--- src/rtl/numbers_hit_mux.sv ---
// numbers_hit_mux: merges the per-number drawing layer into one request/colour
// pair for the VGA object mux, and turns player-vs-number collisions into at
// most one committed hit per frame. Hit numbers are hidden until clearMask.
//
// Pulse semantics: startOfFrame, clearMask and singleHit are single-cycle,
// active-high strobes. They carry no handshake. An input strobe is acted on at
// the rising edge where it is sampled high, and singleHit is high for exactly
// the one cycle that follows a commit edge.
module numbers_hit_mux #(
    parameter int NUM_COUNT = 12,
    parameter int RGB_W     = 8,
    localparam int IDX_W    = $clog2(NUM_COUNT)
) (
    input  logic                       clk,
    input  logic                       resetN,
    input  logic                       startOfFrame,
    input  logic [NUM_COUNT-1:0]       numbersDR,
    input  logic [NUM_COUNT*RGB_W-1:0] numbersRGB,
    input  logic                       playerDR,
    input  logic                       clearMask,
    output logic                       drawingRequest,
    output logic [RGB_W-1:0]           RGBout,
    output logic                       singleHit,
    output logic [IDX_W-1:0]           hitIndex,
    output logic [NUM_COUNT-1:0]       hitMask,
    output logic                       debug_state
);

    typedef enum logic {
        ARMED   = 1'b0,
        LATCHED = 1'b1
    } state_t;

    state_t               state_q, state_n;
    logic [IDX_W-1:0]     pend_q, pend_n;
    logic [IDX_W-1:0]     idx_n;
    logic [NUM_COUNT-1:0] mask_n;
    logic                 hit_n;

    logic [NUM_COUNT-1:0] visible;
    logic [NUM_COUNT-1:0] coll;
    logic [IDX_W-1:0]     win_idx;
    logic [IDX_W-1:0]     cand_idx;

    assign debug_state = state_q;

    // Hidden numbers drop out of both the picture and collision detection.
    assign visible = numbersDR & ~hitMask;
    assign coll    = visible & {NUM_COUNT{playerDR}};

    // Priority encoders: the lowest set index wins (loop runs high-to-low so
    // the last assignment is the lowest index).
    always_comb begin
        win_idx  = '0;
        cand_idx = '0;
        for (int i = NUM_COUNT - 1; i >= 0; i--) begin
            if (visible[i]) win_idx = IDX_W'(i);
            if (coll[i])    cand_idx = IDX_W'(i);
        end
    end

    // Merged number layer, one cycle behind the inputs.
    always_ff @(posedge clk or negedge resetN) begin
        if (!resetN) begin
            drawingRequest <= 1'b0;
            RGBout         <= '0;
        end else begin
            drawingRequest <= |visible;
            RGBout         <= (|visible) ? numbersRGB[win_idx*RGB_W +: RGB_W] : '0;
        end
    end

    // Hit FSM state and its registered outputs.
    always_ff @(posedge clk or negedge resetN) begin
        if (!resetN) begin
            state_q   <= ARMED;
            pend_q    <= '0;
            singleHit <= 1'b0;
            hitIndex  <= '0;
            hitMask   <= '0;
        end else begin
            state_q   <= state_n;
            pend_q    <= pend_n;
            singleHit <= hit_n;
            hitIndex  <= idx_n;
            hitMask   <= mask_n;
        end
    end

    // Hit FSM next state: clear beats frame start, frame start commits the
    // pending hit and may re-latch for the new frame, otherwise the first
    // collision of the frame is latched and later ones are ignored.
    always_comb begin
        state_n = state_q;
        pend_n  = pend_q;
        idx_n   = hitIndex;
        mask_n  = hitMask;
        hit_n   = 1'b0;
        if (clearMask) begin
            mask_n  = '0;
            state_n = ARMED;
            pend_n  = '0;
        end else if (startOfFrame) begin
            if (state_q == LATCHED) begin
                hit_n          = 1'b1;
                idx_n          = pend_q;
                mask_n[pend_q] = 1'b1;
                state_n        = ARMED;
            end
            if (|coll) begin
                pend_n  = cand_idx;
                state_n = LATCHED;
            end
        end else if (state_q == ARMED && (|coll)) begin
            pend_n  = cand_idx;
            state_n = LATCHED;
        end
    end

endmodule

--- config.mk ---
export PLATFORM = ihp-sg13g2
export DESIGN_NAME = numbers_hit_mux
export DESIGN_NICKNAME = d
export VERILOG_FILES = /design/src/rtl/numbers_hit_mux.sv
export SDC_FILE = /design/constraint.sdc
export NUM_CORES = 1
export LEC_CHECK = 0
export BUFFER_PORTS_ARGS = -buffer_cell sg13g2_buf_2
export CAP_MARGIN = 20
export CORE_UTILIZATION = 49
export CTS_BUF_LIST = sg13g2_buf_16
export DETAILED_ROUTE_END_ITERATION = 16
export PLACE_DENSITY = 0.83
export REMOVE_ABC_BUFFERS = 1
export SLEW_MARGIN = 20
export SYNTH_ARGS = -nofsm -noshare
export SYNTH_HDL_FRONTEND = slang
export SYNTH_SLANG_ARGS = --single-unit
--- constraint.sdc ---
create_clock -name clk -period 2 [get_ports clk]
set_input_delay 0.4 -clock clk [delete_from_list [all_inputs] [get_ports clk]]
set_output_delay 0.4 -clock clk [all_outputs]
set_load 0.05 [all_outputs]
==> results of run 1 <==
routing by layer:
layer | track usage | share of wire | routed length, um | vias up
Metal5 | 0 | 0.00036 | 5 | -
Metal4 | 0.001366 | 0.051 | 709 | 2
Metal3 | 0.1723 | 0.46 | 6389 | 118
Metal2 | 0.2708 | 0.49 | 6727 | 1397
Metal1 | - | - | - | 1519
power by group:
part	internal [uW]	switching [uW]	total, uW
registers	879	8.93	888
logic	161	213	374
clock network	653	228	881
layout by cell type, fill, tap and decap left out, types with 2 or more instances in the layout:
master	instances
sg13g2_buf_1	35
sg13g2_inv_1	8
sg13g2_nor2b_2	2
sg13g2_buf_16	9
sg13g2_and2_1	5
sg13g2_o21ai_1	47
sg13g2_nor4_1	2
sg13g2_a21o_1	45
sg13g2_and4_1	2
sg13g2_a21oi_1	17
sg13g2_nand3_1	3
sg13g2_nor2b_1	9
sg13g2_nand3b_1	9
sg13g2_nand2b_1	29
sg13g2_nand2_1	18
sg13g2_buf_2	140
sg13g2_or4_1	8
sg13g2_nor3_1	8
sg13g2_mux2_1	5
sg13g2_nand4_1	8
sg13g2_or2_1	2
sg13g2_dfrbpq_1	31
sg13g2_nor2_1	14
sg13g2_a221oi_1	19
kinds of logic (layout without fill, tap and decap cells):
logic type | after synthesis | after routing | synth area share
multiplexers | 6 | 6 | 0.02832
AND/OR/NAND/NOR | 121 | 121 | 0.2553
flip-flops | 31 | 31 | 0.3339
buffers and inverters | 31 | 192 | 0.06542
AO/OA/AOI/OAI | 129 | 129 | 0.3171
area by class of cell:
| type | instances | share of cell area |
|---|---|---|
| clock buffers | 9 | 0.06556 |
| flip-flops and latches | 31 | 0.2439 |
| multi-input cells | 256 | 0.4388 |
| inverters | 7 | 0.006119 |
| repair buffers | 175 | 0.2448 |
| clock inverters | 1 | 0.0008741 |
state kept, by name, summed over array words and instances, names as in the netlist:
name,cells
hitMask,12
RGBout,8
hitIndex,4
pend_q,4
debug_state,1
drawingRequest,1
singleHit,1
metrics by stage:
step | TNS [ns] | instances
floorplan | -10.71 | 294
global placement | 0 | 469
detailed placement | 0 | 469
CTS | 0 | 479
global route | 0 | 479
finish | 0 | 479
critical path: cells and delay by family:
kind / cells / cell delay [ns]
AND/OR/NAND/NOR: 1 / 0.17
buffers and inverters: 3 / 0.41
AO/OA/AOI/OAI: 6 / 0.83
worst min-delay path by stage:
stage	from	cells past startpoint	end
3_5_place_dp	hitIndex[0]	1	hitIndex[0]
3_3_place_gp	hitIndex[0]	1	hitIndex[0]
5_1_grt	hitIndex[0]	1	hitIndex[0]
4_1_cts	hitIndex[0]	1	hitIndex[0]
2_1_floorplan	pend_q[0]	2	pend_q[0]
6_report	hitIndex[0]	1	hitIndex[0]
==> results list, run 1 <==
- Initial cell density of the core: 0.5014
* Largest area contributor in the netlist: sg13g2_dfrbpq_1
* Number of instances in the synthesized netlist: between 300 and 400
- Maximum cell stage delay along the critical path: around 0.19 ns
- The flow ran to the end, and the final reports show no timing, DRC or antenna violations.
- In this run the standard cell core region covers about 0.009 mm2.
- Combined area of the multi-input logic cells: approximately 0.0027 mm2
* Number of DRC violations after detailed routing: 0
* Well-tap cell count: 0
- Of the cells placed in the final design, the portion with a size suffix greater than 1 is 0.3215.
- Sorting the synthesized cells by area gives the leading types as sg13g2_dfrbpq_1 (33%), sg13g2_a21o_1 (13%), sg13g2_o21ai_1 (9.4%).
* Sequential cell area: between 0.0015 and 0.002 mm2
- Lkg Pwr: between 0.2 and 0.25 uW
- Data required, critical path: approximately 2.0 ns
- Once the clock tree was built, the resizer swapped 0 gates to a different size.
- The worst hold path belongs to the class register to register.
- Of the available clock period, the critical path in the final layout requires 0.8777.
* TritonCTS clock tree: done
- STA puts the critical path data arrival time at 1.80 ns.
- Die Wd: roughly 130 um
- In this run the critical register-to-register path is launched from hitMask[10].
- CP Capture Type: register
- Hold slack: around 0.31 ns
- Routability-driven placement finished with a final weighted congestion of 0.5755.
- Number of antenna violations at the first check in global routing: 0
* Antenna viol nets, final: 0
* Number of global-route vias before repair: between 3000 and 4000
* Number of nets at the end of the flow: slightly below 600
- Of all nets on the critical path, the largest fanout is 8.
* Postcts setup bufs: 0
- Once layout is complete, the utilization of the core stands at 0.6864.
- Std-Cell Rows: 25
- Actual slew at the worst max-slew pin: 0.2887 ns
- Via count: just over 3000
- Post-place instance area: roughly 0.0058 mm2
- The worst path meets setup with approximately 0.24 ns of slack.
* Sequential element share of the synthesized area: 0.3339
- Entering global routing, the biggest net connects 9 pins.
* Portion of synthesized cell area occupied by the leading cell type: 0.3339
- Among all cell types in the netlist, the one instantiated most often is sg13g2_o21ai_1.
- Maximum level of the CTS H-tree: 3
* Primary FF master, synth: sg13g2_dfrbpq_1
* Slew Viols, Final: 0
* Element type at the critical path start: input pin
* Fillers: 482
- Average detailed-routed wire length per instance: slightly below 30 um
- Area of all placed cells without fillers: slightly above 0.006 mm2
- Worst Reg-to-Reg Cells: 9
* Worst max-slew margin expressed relative to the limit: 0.8849
- Overall fraction of global-route tracks in use: 0.1080
- OpenSTA, run right after detailed placement, puts the worst setup slack at 0.1447 ns.
- Final critical delay including setup and external delays: around 1.8 ns
- Clock tree synthesis found a total of 31 sinks.
- Boundary pin count: 140
- Hold Vio Cnt, Final: 0
* Global-route wire length before repair: ~21000 um
* Max-cap viol count: 0
- Register-to-Register Setup Slack: between 0.3 and 0.4 ns
* Fmax: about 570 MHz
- For this block, the routed nets add up to 13830 um of wire.
- Critical Path, Cell by Cell: buf_2 > nor2b_2 > o21ai_1 > a21oi_2 > buf_1 > buf_1 > a21o_1 > o21ai_1 > a221oi_1 > a21o_1
- The synthesized netlist contains 29 unique library cells.
- The number of clock buffers added by TritonCTS is 9.
- Max-fanout violation count: 0
- Crit Path Category: input pin to register
- Insertion delay of the later-clocked pin in the worst-skew pair: around 0.16 ns
* Worst R2R End: RGBout[0]
- Global routing finished with a remaining overflow of 0.
- Detailed placement finished with a half-perimeter wire length of 11280 um.
- The clock passes through at most 2 buffers.
- Setup repair after global routing left no endpoint under its margin.
- Number of synthesized register bits: 31
- Count of synthesis-stage warnings from yosys: 1
- The commonest cells after synthesis are sg13g2_o21ai_1 (47), sg13g2_a21o_1 (45), sg13g2_dfrbpq_1 (31), sg13g2_nand2b_1 (29), sg13g2_a221oi_1 (19).
- DR pass1 iterations: 4
- Post-synthesis average cell area: approximately 14 um2
* Height of the chip: between 100 and 150 um
- The synthesized netlist occupies a cell area of about 0.0045 mm2.
- IR analysis of the VDD net gives a maximum drop of 6.822 mV.
- The most critical setup path has its endpoint at RGBout[0].
- After detailed routing, the number of vias per cell comes to about 6.3.
- In this run the worst setup path begins at numbersDR[3].
- After clock tree synthesis, the clock-pin slew on the worst setup and hold paths is roughly 0.020 ns.
- Input/output buffers: between 100 and 150
- Setup violations remaining at the end of the flow were counted as 0.
* Area growth from synthesis to layout: 36.90%
- Worst path slowest cell: sg13g2_buf_1
- Summing internal, switching and leakage power gives 2142 uW.
* CTS root buf: sg13g2_buf_16
- Initial detailed-routing violation count: 230
* ANT cells: 0
- Final Skew: ~0.0033 ns
* Die ar.: 0.01725 mm2
* Power per unit of standard cell area: 344.1 mW/mm2
- Number of buffers added to fix hold violations after cts: 0
Note: power is estimated with default switching activity, not from simulation.
==> inputs of run 2 (changes only) <==
--- a/config.mk
+++ b/config.mk
@@ -10,7 +10,7 @@
 export CORE_UTILIZATION = 49
 export CTS_BUF_LIST = sg13g2_buf_16
 export DETAILED_ROUTE_END_ITERATION = 16
-export PLACE_DENSITY = 0.83
+export PLACE_DENSITY_LB_ADDON = 0.3
 export REMOVE_ABC_BUFFERS = 1
 export SLEW_MARGIN = 20
 export SYNTH_ARGS = -nofsm -noshare
==> constraint.sdc (replaced) <==
create_clock -name clk -period 1.8 [get_ports clk]
set_input_delay 0.36 -clock clk [delete_from_list [all_inputs] [get_ports clk]]
set_output_delay 0.36 -clock clk [all_outputs]
set_load 0.05 [all_outputs]
==> results list, run 2 (synthesized netlist as in run 1, its figures left out) <==
- Total global routing overflow: 0
- In the layout the commonest cells are sg13g2_buf_2 (149), sg13g2_o21ai_1 (47), sg13g2_a21o_1 (45).
- No sink is reached through more buffers than the 2 on the longest clock path.
- The core region is slightly above 0.009 mm2.
* Actual slew at the worst max-slew pin: approximately 0.27 ns
- The via count of the first global-routing pass came to approximately 3000.
* Maximum level of the CTS H-tree: 3
* Lkg Pwr: roughly 0.22 uW
- Area growth from synthesis to layout: 39.97%
- Across the placement rows, the number of tap cells is 0.
- In the routed design, unresolved DRC markers number 0.
- Measured against its own limit, the worst slew margin works out to 0.8919.
* Final Non-Filler Cells: 487
- Slew Viols, Final: 0
- From bottom edge to top edge, the die measures approximately 130 um.
- Most common cell after layout, fill and taps aside: sg13g2_buf_2
* Insertion delay of the later-clocked pin in the worst-skew pair: 0.16 ns
* Worst supply voltage drop on vdd: about 5.6 mV
* Result of the run: complete, no violations
* Average detailed-routed wire length per instance: around 29 um
- Summed over all nets, the half-perimeter wirelength after detailed placement is 11560 um.
- Biggest register: hitMask
- After the last flow step, the layout net total stands at between 600 and 700.
* Die ar.: between 0.015 and 0.02 mm2
- Final setup violation count: 0
* Input/output buffers: around 140
- Number of sinks driven by the clock tree: 31
- Of all nets on the critical path, the largest fanout is 8.
- Drt via density: roughly 6.4
* Crit Path Category: input pin to register
- CTS root buf: sg13g2_buf_16
- TritonCTS built the clock tree.
* Final Skew: ~0.0037 ns
- The register with the most flip-flops in the layout has 12 of them.
* Element type at the critical path start: input pin
* Fraction of final layout cells with drive strength greater than 1: 0.3429
- Detailed routing inserted a total of about 3100 vias.
- Number of antenna violations at the first check in global routing: 0
- Before antenna repair, the detailed router went through 4 iterations.
- The number of hold violations in the final report came to 0.
- The detail route stage leaves a number of antenna-violating nets equal to 0.
- Among all stages on the critical path, the largest delay is contributed by sg13g2_buf_2.
- Setup repair after global routing left no endpoint under its margin.
- The worst setup path is captured at a register.
- Power per unit of standard cell area: between 300 and 400 mW/mm2
* Die Wd: roughly 130 um
- The number of max-fanout violations in the final report is 0.
- STA puts the critical path data required time at 1.84 ns.
- CTS buffer count: 9
- Max-cap viol count: 0
- For the final routed database, the setup TNS stands at 0 ns.
* Arrival time worst endpoint: ~1.7 ns
- Crit share post-route: 0.9286
* Global-route wire length before repair: about 21000 um
- The largest registers in the layout are hitMask x12, RGBout x8.
- Post-placement cell count: between 400 and 500
- Critical Path, Cell by Cell: buf_2 > nor2b_1 > o21ai_1 > o21ai_1 > buf_2 > buf_2 > buf_1 > buf_1 > a21o_1 > nand3b_1 > a221oi_1 > a21o_1
- Total wire length: approximately 14000 um
- In this run the cell area measured after placement is slightly below 0.006 mm2.
- Hold repair after CTS inserted 0 buffers.
- The initial utilization of the core area, before any placement, comes to 0.5014.
- Routability-driven placement finished with a final weighted congestion of between 0.6 and 0.7.
* Fmax: approximately 600 MHz
- For this design the top-level I/O count stands at 140.
- ANT cells: 0
- Gates resized, CTS repair: 0
- Final critical delay including setup and external delays: around 1.7 ns
- After the first detailed-routing iteration, the DRC count stood at 335.
- Clock transition at the registers of the reported paths: about 0.02 ns
* Pre-CTS WS: roughly 0.0042 ns
* Most numerous cell on the critical path: sg13g2_buf_2
* Postcts setup bufs: 0
- Post-route worst setup slack: between 0.1 and 0.15 ns
* Largest net degree at the start of global routing: 9
- Hold slack: around 0.32 ns
- Maximum cell stage delay along the critical path: roughly 0.16 ns
- Std-Cell Rows: 25
- Summing all non-filler instances in the final layout gives an area of approximately 0.0064 mm2.
- For this run, the total global-route usage over all layers was measured as 0.1093.
- Hold/Removal Path Class: register to register
==> run 2: changes by cell type in the layout (fill, tap and decap cells not counted) <==
cell,before,now
sg13g2_buf_2,140,149
sg13g2_buf_1,35,30
sg13g2_buf_8,0,4
==> run 2: worst max-delay path: cells and delay by family <==
| kind | cells | cell delay (ns) |
|---|---|---|
| buf+inv | 5 | 0.57 |
| simple gates | 2 | 0.21 |
| compound gates | 5 | 0.55 |
==> run 2: power by group <==
part           internal (uW)  switching (uW)
Clock                    726             248
Combinational            193             240
Sequential               976            12.6
Total                   1890             501
==> run 2: area by class of cell <==
cell class / count / area (um2)
multi-input combinational: 256 / 2732
fill: 458 / 2705
timing repair buffer: 183 / 1664
sequential: 31 / 1519
clock buffer: 9 / 408.2
inverter: 7 / 38.10
clock inverter: 1 / 5.443
==> run 2: routing by layer <==
metal / vias up / track usage / wire [um]
Metal1: 1536 / - / -
Metal2: 1464 / 0.2840 / 7085
Metal3: 121 / 0.1662 / 6153
Metal4: 2 / 0.002186 / 639
Metal5: - / 0 / 3
==> run 2: path summary, 6_finish.rpt <==
path / to / cells after the start / slack [ns] / start
setup / recovery: RGBout[2] / 12 / 0.13 / numbersDR[7]
hold / removal: hitIndex[3] / 1 / 0.32 / hitIndex[3]
setup reg to reg: RGBout[2] / 11 / 0.20 / hitMask[8]
hold reg to reg: hitIndex[3] / 1 / 0.32 / hitIndex[3]
max in group asynchronous: hitMask[11] / 3 / 0.95 / resetN
min in group asynchronous: hitIndex[2] / 1 / 0.45 / resetN
==> run 2: stage by stage <==
stage / total power [uW] / util
finish: 2396 / 0.7018
global route: 2469 / 0.7018
CTS: 2397 / 0.7018
detailed placement: 1420 / 0.6562
global placement: 1411 / 0.6554
floorplan: 1214 / -
==> inputs of run 3 (changes only) <==
--- a/config.mk
+++ b/config.mk
@@ -7,6 +7,7 @@
 export LEC_CHECK = 0
 export BUFFER_PORTS_ARGS = -buffer_cell sg13g2_buf_2
 export CAP_MARGIN = 20
+export CORE_ASPECT_RATIO = 0.7
 export CORE_UTILIZATION = 49
 export CTS_BUF_LIST = sg13g2_buf_16
 export DETAILED_ROUTE_END_ITERATION = 16
==> results list, run 3 (synthesized netlist as in run 1, its figures left out) <==
* Result of the run: complete, no violations
- Worst max-slew margin expressed relative to the limit: 0.8792
- The design draws between 2000 and 2500 uW.
- The critical path is of the input pin to register type.
* Routability congestion estimate: approximately 0.57
- Timing analysis after detailed placement gives a worst setup slack of between 0.004 and 0.005 ns.
- Of the available clock period, the critical path in the final layout requires 0.9473.
* Final Skew: between 0.003 and 0.004 ns
* Postcts setup bufs: 0
* Max-fanout violation count: 0
* Initial cell density of the core: 0.5245
- RSZ-0062 raised after global routing: false
- CTS placed an instance of sg13g2_buf_16 at the clock tree root.
- Arrival time worst endpoint: around 1.8 ns
- Highest fanout seen on the critical path: 8
- Metal4 Track Usage GR: 0.001018
* Fmax: roughly 590 MHz
* Number of buffer and inverter instances along the worst setup path: 3
- DR pass1 iterations: 4
* Overall fraction of global-route tracks in use: 0.1054
- Worst supply voltage drop on vdd: 3.845 mV
- Power spread over the standard cell area amounts to about 380 mW/mm2.
- In the global route stage, Metal2 resource usage came out at 0.2500.
- The first global-routing pass estimated between 20000 and 25000 um of wire.
- Number of sinks driven by the clock tree: 31
* Post-route worst setup slack: between 0.09 and 0.1 ns
* Hold/Removal Path Class: register to register
- Family with the most delay on the worst path: compound AO/OA/AOI/OAI gates
* Average detailed-routed wire length per instance: approximately 29 um
- The worst setup path is captured at a register.
* Input/output buffers: between 100 and 150
* Number of nets at the end of the flow: slightly below 600
- In this run, CTS created clock tree buffers numbering 9.
- Final critical delay including setup and external delays: 1.705 ns
* Number of DRC violations after detailed routing: 0
- On the worst path, the slowest cell contributes a delay of around 0.28 ns.
- Std-Cell Rows: 20
- Hold Vio Cnt, Final: 0
- Summed over all cells, the static leakage comes to 0.1941 uW.
- Die Wd: about 150 um
- Die ar.: approximately 0.017 mm2
- Max-cap violations in this run came to 0.
- In the global route stage, Metal3 resource usage came out at 0.1771.
- The number of antenna violations at the first check in global routing was 0.
- During tapcell insertion the tool placed 0 well taps.
- Biggest register: hitMask
* Initial detailed-routing violation count: roughly 150
- Antenna viol nets, final: 0
- The largest registers in the layout are hitMask x12, RGBout x8.
* TritonCTS clock tree: done
* Area growth from synthesis to layout: 37.97%
* Element type at the critical path start: input pin
- Top library cells by usage in the layout, fill and taps aside: sg13g2_buf_2 (146), sg13g2_o21ai_1 (47), sg13g2_a21o_1 (45)
- Number of global-route vias before repair: about 3200
- The die is between 100 and 150 um tall.
- Gates resized, CTS repair: 0
* Detailed-placement wirelength estimate: ~11000 um
* Critical Path, Cell by Cell: buf_2 > nor2b_1 > a221oi_1 > o21ai_1 > buf_2 > buf_1 > a21o_1 > nand3b_1 > a221oi_1 > a21o_1
- Total global routing overflow: 0
* Total wire length: 13810 um
* Clock transition at the registers of the reported paths: 0.02 ns
* Fraction of final layout cells with drive strength greater than 1: 0.3340
* Area of the core: slightly below 0.009 mm2
- The final route contains ~3000 vias.
- Most crowded layer after global routing: Metal2
- The register with the most flip-flops in the layout has 12 of them.
- Data required, critical path: approximately 1.8 ns
- After detailed routing, the number of vias per cell comes to 6.247.
* Actual slew at the worst max-slew pin: 0.3030 ns
* Boundary pin count: 140
- Among all stages on the critical path, the largest delay is contributed by sg13g2_o21ai_1.
- For this design, the CTS-stage hold fixing added 0 buffers.
- Counting the fill cells in the layout gives 422.
- Maximum level of the CTS H-tree: 3
- At the later pin of the worst-skew pair, clock insertion delay measures approximately 0.16 ns.
* Largest net degree at the start of global routing: 9
* Most common cell after layout, fill and taps aside: sg13g2_buf_2
* Maximum buffer depth of the clock tree: 2
- The final number of max-transition violations came to 0.
* ANT cells: 0
* Final setup violation count: 0
run 3: cell types whose count changed in the layout (fill, tap and decap cells not counted):
cell | before | now
sg13g2_buf_2 | 149 | 146
sg13g2_buf_1 | 30 | 31
sg13g2_buf_8 | 4 | 1
run 3: final cells by class:
cell class	count	area [um2]	area share
Sequential cell	31	1519	0.2420
Clock buffer	9	408.2	0.06505
Timing Repair Buffer	178	1573	0.2506
Clock inverter	1	5.443	0.0008673
Inverter	7	38.10	0.006071
Multi-Input combinational cell	256	2732	0.4354
run 3: stage by stage:
step / utilization / instances / instance area, um2 / hold slack [ns] / TNS, ns
after floorplan: - / 294 / 4289 / 0.2809 / -12.17
after global placement: 0.6759 / 472 / 5862 / 0.2927 / 0
after detailed placement: 0.6759 / 472 / 5862 / 0.2952 / 0
after CTS: 0.7236 / 482 / 6276 / 0.3021 / 0
after global routing: 0.7236 / 482 / 6276 / 0.3230 / 0
final: 0.7236 / 482 / 6276 / 0.2983 / 0
run 3: report_power, final:
group	total (uW)	switching [uW]	internal, uW
Clock	986	260	726
Combinational	416	233	183
Sequential	986	10.3	976
Total	2390	503	1880
run 3: routing by layer:
metal	share of wire	up-vias	wire length (um)
Metal1	-	1527	-
Metal2	0.50	1392	6917
Metal3	0.46	90	6413
Metal4	0.035	2	480
Metal5	0.00022	-	3
run 3: tightest hold or removal path: cells and delay by family, from the launching register on:
family             cells  cell delay (ns)
DFF                    1             0.18
and+or+nand+nor        1             0.04
AOI/OAI and AO/OA      1             0.04
run 3: final timing paths:
path	end	from	cells after the start	slack (ns)
max	RGBout[5]	numbersDR[11]	10	0.09
min	hitMask[6]	hitMask[6]	2	0.30
max reg2reg	RGBout[5]	hitMask[10]	9	0.15
min reg2reg	hitMask[6]	hitMask[6]	2	0.30
max in group asynchronous	RGBout[2]	resetN	2	1.04
min in group asynchronous	hitIndex[1]	resetN	1	0.43
